--- src/rtl/apb_master_bridge.sv ---
// -----------------------------------------------------------------------------
// apb_master_bridge
//   APB initiator for the peripheral subsystem. Takes single read/write
//   commands over a valid/ready port, runs the APB SETUP/ACCESS sequence
//   towards the WDT (psel_0) or memory (psel_1) slave, and returns the result
//   on a one-cycle response pulse.
//
//   Optional feature macro: APB_TIMEOUT_EN
//     defined   : ACCESS aborts after TIMEOUT cycles with pready low (rsp_err=1)
//     undefined : ACCESS waits indefinitely, rsp_err stays 0
//
// Ports
//   pclk, preset          clock, asynchronous active-high reset
//   presetn               slave reset (~preset, combinational)
//   cmd_valid/cmd_ready   command handshake (cmd_ready combinational)
//   cmd_write/addr/wdata  command payload
//   rsp_valid/rdata/err   one-cycle response pulse with read data / abort flag
//   paddr, pwrite, pwdata APB request signals
//   psel_0, psel_1        slave selects (address MSB decodes)
//   penable               APB enable
//   prdata_x, pready_x    per-slave read data and ready
// -----------------------------------------------------------------------------
module apb_master_bridge #(
    parameter int unsigned ADDR_W  = 8,
    parameter int unsigned DATA_W  = 32,
    parameter int unsigned TIMEOUT = 16
) (
    input  logic              pclk,
    input  logic              preset,
    output logic              presetn,
    input  logic              cmd_valid,
    output logic              cmd_ready,
    input  logic              cmd_write,
    input  logic [ADDR_W-1:0] cmd_addr,
    input  logic [DATA_W-1:0] cmd_wdata,
    output logic              rsp_valid,
    output logic [DATA_W-1:0] rsp_rdata,
    output logic              rsp_err,
    output logic [ADDR_W-1:0] paddr,
    output logic              pwrite,
    output logic [DATA_W-1:0] pwdata,
    output logic              psel_0,
    output logic              psel_1,
    output logic              penable,
    input  logic [DATA_W-1:0] prdata_0,
    input  logic              pready_0,
    input  logic [DATA_W-1:0] prdata_1,
    input  logic              pready_1
);

    // Parameter legality check at elaboration
    if ((TIMEOUT < 2) || (TIMEOUT > 255)) begin : g_bad_timeout
        $error("apb_master_bridge: TIMEOUT must be within 2..255");
    end

    typedef enum logic [1:0] {
        S_IDLE   = 2'd0,
        S_SETUP  = 2'd1,
        S_ACCESS = 2'd2
    } state_t;

    state_t             r_state;
    state_t             w_state_nxt;

    logic [ADDR_W-1:0]  r_paddr,     w_paddr_nxt;
    logic               r_pwrite,    w_pwrite_nxt;
    logic [DATA_W-1:0]  r_pwdata,    w_pwdata_nxt;
    logic               r_psel_0,    w_psel_0_nxt;
    logic               r_psel_1,    w_psel_1_nxt;
    logic               r_penable,   w_penable_nxt;
    logic               r_rsp_valid, w_rsp_valid_nxt;
    logic [DATA_W-1:0]  r_rsp_rdata, w_rsp_rdata_nxt;
    logic               r_rsp_err,   w_rsp_err_nxt;

    logic               w_accept;
    logic               w_pready;
    logic [DATA_W-1:0]  w_prdata;
    logic               w_abort;

`ifdef APB_TIMEOUT_EN
    localparam logic [7:0] TO_LIMIT = 8'(TIMEOUT - 1);
    logic [7:0]         r_to_cnt, w_to_cnt_nxt;
`endif

    assign presetn   = ~preset;
    assign cmd_ready = (r_state == S_IDLE);
    assign w_accept  = cmd_valid & cmd_ready;

    // Only the selected slave's ready/data matter; the other is ignored
    assign w_pready  = r_psel_1 ? pready_1 : pready_0;
    assign w_prdata  = r_psel_1 ? prdata_1 : prdata_0;

`ifdef APB_TIMEOUT_EN
    // Successful completion wins over the limit on the same edge
    assign w_abort   = (r_state == S_ACCESS) && !w_pready && (r_to_cnt == TO_LIMIT);
`else
    assign w_abort   = 1'b0;
`endif

    // State and output registers
    always_ff @(posedge pclk or posedge preset) begin
        if (preset) begin
            r_state     <= S_IDLE;
            r_paddr     <= '0;
            r_pwrite    <= 1'b0;
            r_pwdata    <= '0;
            r_psel_0    <= 1'b0;
            r_psel_1    <= 1'b0;
            r_penable   <= 1'b0;
            r_rsp_valid <= 1'b0;
            r_rsp_rdata <= '0;
            r_rsp_err   <= 1'b0;
`ifdef APB_TIMEOUT_EN
            r_to_cnt    <= 8'd0;
`endif
        end else begin
            r_state     <= w_state_nxt;
            r_paddr     <= w_paddr_nxt;
            r_pwrite    <= w_pwrite_nxt;
            r_pwdata    <= w_pwdata_nxt;
            r_psel_0    <= w_psel_0_nxt;
            r_psel_1    <= w_psel_1_nxt;
            r_penable   <= w_penable_nxt;
            r_rsp_valid <= w_rsp_valid_nxt;
            r_rsp_rdata <= w_rsp_rdata_nxt;
            r_rsp_err   <= w_rsp_err_nxt;
`ifdef APB_TIMEOUT_EN
            r_to_cnt    <= w_to_cnt_nxt;
`endif
        end
    end

    // Next-state logic
    always_comb begin
        w_state_nxt = r_state;
        case (r_state)
            S_IDLE:   if (w_accept) w_state_nxt = S_SETUP;
            S_SETUP:  w_state_nxt = S_ACCESS;
            S_ACCESS: if (w_pready || w_abort) w_state_nxt = S_IDLE;
            default:  w_state_nxt = S_IDLE;
        endcase
    end

    // Next values of the registered outputs; everything holds unless changed
    always_comb begin
        w_paddr_nxt     = r_paddr;
        w_pwrite_nxt    = r_pwrite;
        w_pwdata_nxt    = r_pwdata;
        w_psel_0_nxt    = r_psel_0;
        w_psel_1_nxt    = r_psel_1;
        w_penable_nxt   = r_penable;
        w_rsp_valid_nxt = 1'b0;
        w_rsp_rdata_nxt = r_rsp_rdata;
        w_rsp_err_nxt   = r_rsp_err;
`ifdef APB_TIMEOUT_EN
        w_to_cnt_nxt    = r_to_cnt;
`endif
        case (r_state)
            S_IDLE: begin
                if (w_accept) begin
                    w_paddr_nxt  = cmd_addr;
                    w_pwrite_nxt = cmd_write;
                    w_pwdata_nxt = cmd_wdata;
                    w_psel_0_nxt = ~cmd_addr[ADDR_W-1];
                    w_psel_1_nxt =  cmd_addr[ADDR_W-1];
                end
            end
            S_SETUP: begin
                w_penable_nxt = 1'b1;
`ifdef APB_TIMEOUT_EN
                w_to_cnt_nxt  = 8'd0;
`endif
            end
            S_ACCESS: begin
                if (w_pready) begin
                    w_psel_0_nxt    = 1'b0;
                    w_psel_1_nxt    = 1'b0;
                    w_penable_nxt   = 1'b0;
                    w_rsp_valid_nxt = 1'b1;
                    w_rsp_err_nxt   = 1'b0;
                    w_rsp_rdata_nxt = r_pwrite ? '0 : w_prdata;
                end else if (w_abort) begin
                    w_psel_0_nxt    = 1'b0;
                    w_psel_1_nxt    = 1'b0;
                    w_penable_nxt   = 1'b0;
                    w_rsp_valid_nxt = 1'b1;
                    w_rsp_err_nxt   = 1'b1;
                    w_rsp_rdata_nxt = '0;
                end else begin
`ifdef APB_TIMEOUT_EN
                    w_to_cnt_nxt = r_to_cnt + 8'd1;
`endif
                end
            end
            default: begin
                w_psel_0_nxt  = 1'b0;
                w_psel_1_nxt  = 1'b0;
                w_penable_nxt = 1'b0;
            end
        endcase
    end

    assign paddr     = r_paddr;
    assign pwrite    = r_pwrite;
    assign pwdata    = r_pwdata;
    assign psel_0    = r_psel_0;
    assign psel_1    = r_psel_1;
    assign penable   = r_penable;
    assign rsp_valid = r_rsp_valid;
    assign rsp_rdata = r_rsp_rdata;
    assign rsp_err   = r_rsp_err;

endmodule

--- config.mk ---
export PLATFORM = ihp-sg13g2
export DESIGN_NAME = apb_master_bridge
export DESIGN_NICKNAME = d
export VERILOG_FILES = /design/src/rtl/apb_master_bridge.sv
export SDC_FILE = /design/constraint.sdc
export NUM_CORES = 1
export LEC_CHECK = 0
export ABC_CLOCK_PERIOD_IN_PS = 4850
export BUFFER_PORTS_ARGS = -buffer_cell sg13g2_buf_2
export CORE_UTILIZATION = 51
export DETAILED_ROUTE_END_ITERATION = 10
export PLACE_DENSITY = 0.89
export SYNTH_ARGS = -nofsm -noshare
export SYNTH_HDL_FRONTEND = slang
export SYNTH_SLANG_ARGS = --single-unit
--- constraint.sdc ---
create_clock -name pclk -period 4.85 [get_ports pclk]
set_input_delay 0.485 -clock pclk [delete_from_list [all_inputs] [get_ports pclk]]
set_output_delay 0.485 -clock pclk [all_outputs]
set_load 0.005 [all_outputs]
=== After elaboration in Yosys (flattened, before gate mapping) ===
Cells that the tools add are included.

* Flip-flop bits (word level): 80
* Latch bits: 0
* RAM bits: 0
* Memory bits (read-only): 0
* Input port bits: 110
* Output and inout port bits: 80
* Word-level logic and storage cells: 40
* Memories kept: 0

* Add/subtract/negate cells: 0
* Multiply operators: 0
* Div/mod/pow operators: 0
* $lt $le $gt $ge: 0
* Equal/unequal tests: 4
* Shifts and indexed selects: 0
* Muxes and demuxes: 15
* Bitwise gates (word level): 5
* Reduce and logical (&&, ||, !) cells: 6

{| class="wikitable"
|+ Operators by type and width
! kind !! count
|-
| two-way mux 32 bit || 3
|-
| one-hot mux 1 bit (3 select lines) || 3
|-
| AND reduction 2 bit || 4
|-
| two-way mux 1 bit || 6
|-
| one-hot mux 2 bit (3 select lines) || 1
|-
| two-way mux 2 bit || 2
|-
| NOT 1 bit || 4
|-
| AND reduction 3 bit || 1
|-
| == test 2 x 1 -> 1 bit, second input constant || 1
|-
| == test 2 bit, second input constant || 1
|-
| zero test 2 bit || 1
|-
| != test 2 x 1 -> 1 bit, second input constant || 1
|-
| != test 2 bit, second input constant || 1
|-
| AND 1 bit || 1
|}

=== Depth between registers and ports, before layout ===
Gate-level depths: netlist of run 1.

* Depth in word-level cells: 4
* Mapped depth: 6
* Mapped depth without buffers: 3

=== Worst setup path after synthesis of run 1 ===
No wires, ideal clock.

* Kind: in2out
* From: input preset
* To: output presetn
* Arrival: 1621 ps
* Data required time: 4365 ps
* Path slack: 2744 ps
* Cell stages on the path: 1
* Buffers on the path: 0
* Path through: inv_1

* Longest elaborated chain between the ends: 1

{| class="wikitable"
|+ Ends and longest elaborated chain
! what !! line !! RTL
|-
| from (decl) || 29 || <nowiki>input logic preset,</nowiki>
|-
| NOT 1 bit || 85 || <nowiki>assign presetn = ~preset;</nowiki>
|-
| to (decl) || 30 || <nowiki>output logic presetn,</nowiki>
|}

Every way passes these cells.

=== Worst setup path after layout of run 1 ===
* From: register r_state[0]
* To: register r_rsp_rdata[31] (netlist: rsp_rdata[31])

* Longest elaborated chain between the ends: 2

{| class="wikitable"
|+ Ends and longest elaborated chain
! what !! line !! RTL
|-
| from (decl) || 62 || <nowiki>state_t r_state;</nowiki>
|-
| from (signal assigned) || 117 || <nowiki>r_state <= w_state_nxt;</nowiki>
|-
| == test 2 bit || 158 || <nowiki>case (r_state)</nowiki>
|-
| AND reduction 2 bit (no line) || - ||
|-
| to (signal assigned) || 125 || <nowiki>r_rsp_rdata <= w_rsp_rdata_nxt;</nowiki>
|-
| to (decl) || 72 || <nowiki>logic [DATA_W-1:0] r_rsp_rdata, w_rsp_rdata_nxt;</nowiki>
|}

Every way passes these cells.
A chain may end at the register's enable or synchronous reset.

==> summary.md, run 1 <==
| Metric | Value |
|---|---|
| Status | complete, but fails checks |
| Failing checks | fanout limit |
| Worst hold slack | 0.305 ns |
| DRC | 0 |
| Vias in the first global route | 3014 |
| CP Launch Type | register |
| Crit end category | register |
| Max-fanout violation count | 1 |
| WL final | 14.8 mm |
| Area growth syn-to-layout | 31.6% |
| Global-route wire length before repair | 21.7 mm |
| Share of layout cells above drive strength 1 | 41.0% |
| CTS Hold Bufs | 0 |
| Clk pin slew, worst setup/hold paths | about 0.03 ns |
| Hold crit path type | reg2reg |
| Gpl congestion | roughly 0.58 |
| Clock latency on the worst-skew pair | approximately 0.33 ns |
| GRT Overall Usage | 8.99% |
| Drt via density | between 5 and 6 |
| Drt initial violations | 112 |
| Mean post-synth cell area | between 20 and 25 um2 |
| Worst clock skew | 0.00311 ns |
| # Taps | 0 |
| Core Box Area | around 12000 um2 |
| Final hold vios | 0 |
| Port Buffers | 188 |
| Filler instances | 548 |
| CP Class | reg2reg |
| Critical Path AT | 1.83 ns |
| Final Power | 2.65 mW |
| Max Cap Violations | 0 |
| Drt wl/cell | 28.7 um |
| Clk sinks | 79 |
| # H-tree levels | 4 |
| Fin crit share | 33.5% |
| Site row count | 29 |
| Max FO, Critical Path | 8 |
| Largest net degree at the start of global routing | 17 |
| Slew @ Worst Pin | 0.242 ns |
| Post-synthesis register bit count | 79 |
| Slew headroom | approximately nine tenths |
| Drt first pass iters | 4 |
| Post-layout net count | 628 |
| ANT nets after route | 0 |
| RSZ-0062 raised after global routing | no |
| Post-synthesis cell type count | 21 |
| IO Count | 190 |
| Syn Nets | about 400 |
| Maximum VDD drop | 2740 uV |
| Static Leak | 303 nW |
| Synthesized netlist cell count | 293 |
| Post-CTS sizing | 0 |
| Endpoints failing setup | 0 |
| Fin crit period | 1.62 ns |
| Initial core utilization | between 50% and 60% |
| Setup TNS Final | 0 ns |
| Mapped Area | between 6000 and 7000 um2 |
| Max Fclk | 616 MHz |
| Sequential fraction of the synthesis area | 58.9% |
| YS warnings | 1 |
| Clk root buf | buf_4 |
| Cts bufs inserted | 17 |
| Post-CTS setup buffer count | 0 |
| Die ar. | between 20000 and 25000 um2 |
| Grt total ovfl | 0 |
| TritonCTS clock tree | done |
| Vias | 2814 |
| Worst Path Required | 5.06 ns |
| Initial antenna violation count | 0 |
| R2R Setup Slk | roughly 3.2 ns |
| Die H | between 100 and 150 um |
| Post-DP HPWL | 12.5 mm |
| PD cells | approximately 300 nW/um2 |
| CTS Buffer Depth | 2 |
| Antenna Cells | 0 |
| Die width | 148 um |
| Final Slew Violations | 0 |
per-layer routing:
layer   GRT usage, %  wire, um  part of all wire (%)  up-vias
Metal1             -         -                     -     1503
Metal2          22.7      8200                    55     1281
Metal3          14.2      6490                    44       30
Metal4             0       154                   1.0        0
Metal5             0         0                     0        -
path summary, 6_finish.rpt:
kind                            start             to  depth (start not counted)
max                        r_state[0]  rsp_rdata[31]                          7
min                           penable        penable                          2
max reg2reg                r_state[0]  rsp_rdata[31]                          7
min reg2reg                   penable        penable                          2
max in group asynchronous      preset   rsp_rdata[6]                          5
min in group asynchronous      preset     pwdata[23]                          3
cell usage after synthesis:
cell type / instances / area, um2
a21oi_1: 33 / 299
a22oi_1: 1 / 10.8
buf_1: 7 / 50.8
buf_2: 5 / 45.4
buf_8: 9 / 212
dfrbpq_1: 79 / 3870
inv_1: 3 / 16.3
mux2_1: 72 / 1310
mux2_2: 2 / 39.9
nand2_1: 32 / 232
nand2b_1: 33 / 299
nand2b_2: 3 / 43.5
nand3_1: 1 / 9.07
nand3b_1: 3 / 38.1
nor2_1: 2 / 14.5
nor2_2: 1 / 10.9
nor2b_1: 2 / 18.1
o21ai_1: 2 / 18.1
or2_2: 1 / 10.9
or3_1: 1 / 12.7
tielo: 1 / 7.26
power breakdown:
group          switching, mW  total (mW)  internal [mW]
sequential             0.109        1.42           1.31
clock                  0.161       0.410          0.249
combinational          0.335       0.817          0.482
total                  0.605        2.65           2.04
cell usage in the layout, fill, tap and decap left out, types with 4 or more instances in the layout:
cell type and count:
buf_1 39, mux2_1 72, inv_1 4, nand2b_1 33, nand2_1 32, buf_2 188, a21oi_1 33, buf_8 16
dfrbpq_1 79
flip-flops by register name, indices dropped and copies added, names as in the netlist:
register	count
rsp_valid	1
r_state	2
penable	1
pwdata	32
rsp_rdata	32
pwrite	1
psel_1	1
psel_0	1
paddr	8
cell type report:
| type | instances | area, um2 | area share [%] |
|---|---|---|---|
| clock buffer | 17 | 392 | 4.53 |
| clock inverter | 1 | 5.44 | 0.0630 |
| inverter | 3 | 16.3 | 0.189 |
| multi-input combinational | 189 | 2360 | 27.4 |
| sequential | 79 | 3870 | 44.8 |
| tie | 1 | 7.26 | 0.0840 |
| timing repair buffer | 227 | 1990 | 23.0 |
cell families (layout without fill, tap and decap cells):
family                 count (synthesis)  count (layout)  synth area share (%)
AND/OR/NAND/NOR                       79              79                  10.5
AO/OA/AOI/OAI                         36              36                  5.00
buffers and inverters                 24             248                  4.95
flip-flops                            79              79                  58.9
other                                  1               1                 0.111
multiplexers                          74              74                  20.5
stage by stage:
step / cells / utilization (%) / setup WS [ns] / instance area [um2]
after floorplan: 293 / - / 2.74 / 6570
after global placement: 499 / 66.7 / 3.01 / 8250
after detailed placement: 499 / 66.7 / 2.91 / 8250
after CTS: 517 / 69.9 / 3.20 / 8640
after global routing: 517 / 69.9 / 3.10 / 8640
final: 517 / 69.9 / 3.23 / 8640
worst max-delay path, stage by stage (launching register included):
cell and delay (ns):
dfrbpq_1 0.25, nand2b_2 0.13, nand2b_2 0.12, buf_1 0.14
buf_1 0.17, buf_1 0.21, buf_1 0.25, mux2_1 0.22
(Power assumes the default switching activity.)
==> run 2: changes to the inputs <==
Settings changed: ABC_CLOCK_PERIOD_IN_PS 4850 to 1600, CORE_UTILIZATION 51 to 48, PLACE_DENSITY 0.89 to 0.84.
Clock period 4.85 ns to 1.6 ns, I/O delays scaled along.
==> run 2 against run 1 <==
The run still ends with fanout limit unresolved. Via count rose by 7.9%. Clock-buffer cell count did not move. Register-to-register slack got worse by 2.9 ns. Total power rose to 3.1 times the previous value. Worst setup slack got worse by 2.9 ns. Global-route usage fell by 0.29 points. Combinational power rose to 3.1 times the previous value.
==> summary.md, run 2 (synthesized netlist as in run 1, its figures left out) <==
| Metric | Value |
|---|---|
| Initial antenna violation count | 0 |
| Post-CTS setup buffer count | 0 |
| Gpl congestion | 0.582 |
| Final WS setup | 0.374 ns |
| Worst clock skew | 0.00370 ns |
| Clock latency on the worst-skew pair | 0.33 ns |
| CTS Hold Bufs | 0 |
| Worst hold slack | ~0.023 ns |
| Drt initial violations | 131 |
| Final Power | slightly above 8 mW |
| Die H | 152 um |
| Site row count | 30 |
| Largest net degree at the start of global routing | 17 |
| Status | complete, but fails checks |
| Slowest-stage cell, CP | dfrbpq_1 |
| Vias | between 3000 and 4000 |
| Critical path depth | 6 |
| Critical path cell sequence | buf_1 -> buf_1 -> buf_1 -> nand2b_1 -> a21oi_1 -> mux2_1 |
| PD cells | 884 nW/um2 |
| RR Endpoint | rsp_rdata[30] |
| Max FO, Critical Path | 8 |
| Port Buffers | between 150 and 200 |
| Drt wl/cell | 29.7 um |
| Fin crit share | around three quarters |
| ANT nets after route | 0 |
| Worst setup path start | psel_1 |
| CP top delay family | buffers and inverters |
| DRC | 0 |
| Failing checks | fanout limit |
| CTS Buffer Depth | 2 |
| CP Launch Type | register |
| Clk sinks | 79 |
| Post-CTS sizing | 0 |
| Clk pin slew, worst setup/hold paths | approximately 0.040 ns |
| Dpl ws | between 0.3 and 0.4 ns |
| Most used cell, CP | buf_1 |
| Area growth syn-to-layout | 39.5% |
| Final hold vios | 0 |
| Final Slew Violations | 0 |
| # Taps | 0 |
| Post-layout net count | 661 |
| Critical Path AT | 1.44 ns |
| Maximum VDD drop | 11600 uV |
| Core Util, Final | slightly below 70% |
| Share of layout cells above drive strength 1 | 39.3% |
| Antenna Cells | 0 |
| R2R Setup Slk | 0.37 ns |
| Slew @ Worst Pin | 0.234 ns |
| Die ar. | 23100 um2 |
| Global-route wire length before repair | between 20 and 25 mm |
| Filler instances | 591 |
| Die width | ~150 um |
| Hold crit path type | in2reg |
| R2R cell count | 6 |
| TritonCTS clock tree | done |
| Static Leak | approximately 330 nW |
| Slew headroom | 90.7% |
| Max Fclk | 816 MHz |
| Max-fanout violation count | 1 |
| Drt via density | 5.52 |
| Crit end category | register |
| # H-tree levels | 4 |
| WP buf/inv | 3 |
| Crit path to | rsp_rdata[30] |
| CP Class | reg2reg |
| Fin crit period | 1.23 ns |
| R2r startpoint | psel_1 |
| Drt first pass iters | 6 |
| Cts bufs inserted | 17 |
| Initial core utilization | 49.6% |
| Worst Path Required | 1.82 ns |
| Core Box Area | roughly 13000 um2 |
| CP peak stage delay | 0.25 ns |
| Setup TNS Final | 0 ns |
| GRT Overall Usage | 8.70% |
| Grt total ovfl | 0 |
| Post-DP HPWL | 12.5 mm |
| Clk root buf | buf_4 |
| Max Cap Violations | 0 |
| Most frequent cells in the layout | 191 x buf_2, 79 x dfrbpq_1, 72 x mux2_1, 39 x buf_1 |
| Commonest non-fill, non-tap cell in the layout | buf_2 |
| Vias in the first global route | ~3000 |
| Endpoints failing setup | 0 |
| RSZ-0062 raised after global routing | no |
| WL final | about 16 mm |
| IO Count | 190 |
| Hold Crit Depth | 2 |
==> run 2: worst min path at each step <==
stage                   from         end  slack (ns)
4_1_cts        cmd_wdata[19]  pwdata[19]       0.002
6_report       cmd_wdata[11]  pwdata[11]        0.02
5_1_grt         cmd_wdata[5]   pwdata[5]       0.001
3_5_place_dp         penable     penable        0.30
2_1_floorplan        penable     penable        0.28
3_3_place_gp         penable     penable        0.30
==> run 2: where the power goes <==
| part | total, mW | internal (mW) | switching (mW) |
|---|---|---|---|
| combinational | 2.52 | 1.50 | 1.02 |
| clock | 1.25 | 0.755 | 0.492 |
| sequential | 4.33 | 3.98 | 0.352 |
| total | 8.10 | 6.24 | 1.86 |
==> run 2: area by class of cell <==
| class | instances | area [um2] | share of cell area (%) |
|---|---|---|---|
| timing repair buffer | 260 | 2510 | 27.3 |
| tie | 1 | 7.26 | 0.0792 |
| inverter | 3 | 18.1 | 0.198 |
| clock inverter | 1 | 5.44 | 0.0594 |
| sequential | 79 | 3870 | 42.2 |
| multi-input combinational | 189 | 2360 | 25.8 |
| clock buffer | 17 | 392 | 4.28 |
==> run 2: worst reg2reg max path: stages, from the launching register on <==
cell,delay (ns)
dfrbpq_1,0.25
buf_1,0.19
buf_1,0.19
buf_1,0.17
nand2b_1,0.11
a21oi_1,0.09
mux2_1,0.13
==> run 2: metal layers <==
layer,vias to the layer above,global-route usage [%],routed length (um)
Metal3,50,13.6,6820
Metal1,1575,-,-
Metal5,-,0,2
Metal4,2,0,248
Metal2,1408,22.2,9240
==> run 2: stage by stage <==
step	cell area [um2]	cells
CTS	8670	520
floorplan	6570	293
finish	9160	550
global placement	8280	502
global route	9160	550
detailed placement	8280	502
==> run 3: changes to the inputs <==
Settings changed: ABC_CLOCK_PERIOD_IN_PS 1600 to 1100, CORE_UTILIZATION 48 to 43, PLACE_DENSITY 0.84 to 0.8.
Clock period 1.6 ns to 1.1 ns, I/O delays scaled along.
==> run 3 against run 2 <==
The run still ends with fanout limit unresolved. Global-route usage rose by 0.20 points. First-iteration DRC count rose by 6.9%. Register-to-register slack got worse by 0.30 ns. Routed wire length rose by 1.7%. Die area rose by 8.9%. Highest routed layer is now Metal4.
==> summary.md, run 3 (synthesized netlist as in run 1, its figures left out) <==
| Metric | Value |
|---|---|
| Status | complete, but fails checks |
| Failing checks | fanout limit |
| ANT nets after route | 0 |
| Wire length on Metal3 | between 7 and 8 mm |
| Most frequent cells in the layout | 198 x buf_2, 79 x dfrbpq_1, 72 x mux2_1, 41 x dlygate4sd3_1, 34 x buf_1 |
| Drt via density | 5.34 |
| Final hold vios | 0 |
| Routed length on Metal2 | around 8.7 mm |
| Post-DP HPWL | 12.6 mm |
| Max FO, Critical Path | 7 |
| Setup TNS Final | 0 ns |
| Final Slew Violations | 0 |
| Die ar. | 25100 um2 |
| Initial core utilization | 44.2% |
| Grt total ovfl | 0 |
| PD cells | 1260 nW/um2 |
| GRT Overall Usage | 8.90% |
| Hold crit path type | in2reg |
| Critical Path AT | slightly above 0.9 ns |
| Post-layout net count | between 600 and 700 |
| Post-route cell area | ~9600 um2 |
| Wire length on Metal4 | 278 um |
| Post-route insts no fill | 573 |
| Max-fanout violation count | 1 |
| Die H | 159 um |
| Slew headroom | 90.6% |
| Drt initial violations | 140 |
| Vias in the first global route | ~3300 |
| Critical path cell sequence | buf_8 -> buf_8 -> buf_2 -> buf_2 |
| Antenna Cells | 0 |
| IO Count | 190 |
| Share of layout cells above drive strength 1 | 40.7% |
| # Taps | 0 |
| CP Launch Type | register |
| Slew @ Worst Pin | 0.234 ns |
| Post-DP Area | roughly 8500 um2 |
| Worst Path Required | 0.99 ns |
| Max Cap Violations | 0 |
| CP peak stage delay | 0.22 ns |
| Drt first pass iters | 4 |
| Drt wl/cell | 28.9 um |
| Die width | 159 um |
| Static Leak | about 420 nW |
| Commonest non-fill, non-tap cell in the layout | buf_2 |
| Cells after DPL | 509 |
| Clk root buf | buf_4 |
| Worst hold slack | 0.0324 ns |
| CP Class | reg2out |
| Port Buffers | 188 |
| Largest net degree at the start of global routing | 17 |
| RSZ-0062 raised after global routing | no |
| Core Box Area | 14900 um2 |
| Site row count | 32 |
| Fin crit period | 1.02 ns |
| Clk pin slew, worst setup/hold paths | 0.03 ns |
| Slowest-stage cell, CP | dfrbpq_1 |
| Area growth syn-to-layout | 46.1% |
| Worst clock skew | 0.00341 ns |
| WL final | 16.6 mm |
| Core Util, Final | between 60% and 70% |
| Global-route wire length before repair | 25.0 mm |
| Crit end category | output pin |
| Initial antenna violation count | 0 |
| Clk sinks | 79 |
| DRC | 0 |
| Endpoints failing setup | 0 |
| Filler instances | 695 |
| Gpl congestion | 0.591 |
| Cts bufs inserted | 17 |
| Clock latency on the worst-skew pair | 0.33 ns |
| Maximum VDD drop | about 12000 uV |
| TritonCTS clock tree | done |
| Vias | about 3100 |
| Fin crit share | ~93% |
| Max Fclk | a little under 1000 MHz |
| # H-tree levels | 4 |
| CTS Buffer Depth | 2 |
run 3: cell types whose count changed in the layout (fill, tap and decap cells not counted), sizes merged:
cell,before,now
buf,247,259
dlygate4sd3,30,41
run 3: critical path: cells and delay by family (launching register included):
family / cells / cell delay, ns
flops: 1 / 0.22
buf+inv: 4 / 0.36
run 3: power by group:
group / internal, mW / switching (mW) / total [mW]
sequential: 5.79 / 0.516 / 6.31
clock: 1.10 / 0.701 / 1.80
combinational: 2.45 / 1.57 / 4.01
run 3: worst paths after layout:
check | slack, ns | from | cells after the start | to
hold / removal | 0.03 | cmd_valid | 3 | psel_0
setup / recovery | 0.08 | psel_1 | 4 | psel_1
max in group asynchronous | 0.62 | preset | 4 | rsp_rdata[23]
min in group asynchronous | 0.05 | preset | 2 | rsp_rdata[13]
hold reg to reg | 0.31 | penable | 2 | penable
setup reg to reg | 0.08 | r_state[0] | 5 | pwdata[11]
run 3: per-stage QoR:
| stage | setup WS, ns | power, mW |
|---|---|---|
| detailed placement | 0.0285 | 10.2 |
| global route | 0.0106 | 12.7 |
| finish | 0.0764 | 12.1 |
| floorplan | 0.0860 | 8.39 |
| global placement | 0.117 | 10.0 |
| CTS | 0.000460 | 12.1 |
run 3: what timing repair did:
item                                   CTS  global route
hold buffers                            40             1
setup endpoints to repair                1            11
setup buffers                            0             5
gates cloned                             0             0
gates resized for setup                  1             3
endpoints found under the hold margin   40             1
run 3: area by class of cell:
| type | count | area (um2) | share of cell area, % |
|---|---|---|---|
| multi-input combinational | 189 | 2360 | 24.6 |
| clock buffer | 17 | 392 | 4.08 |
| timing repair buffer | 283 | 2940 | 30.6 |
| clock inverter | 1 | 5.44 | 0.0567 |
| inverter | 3 | 18.1 | 0.189 |
| tie | 1 | 7.26 | 0.0756 |
| sequential | 79 | 3870 | 40.3 |
run 3: metal layers:
| metal | up-vias | GRT usage [%] | part of all wire [%] |
|---|---|---|---|
| Metal2 | 1400 | 21.7 | 53 |
| Metal4 | 0 | 0.232 | 1.7 |
| Metal5 | - | 0 | 0 |
| Metal3 | 44 | 14.5 | 46 |
| Metal1 | 1617 | - | - |
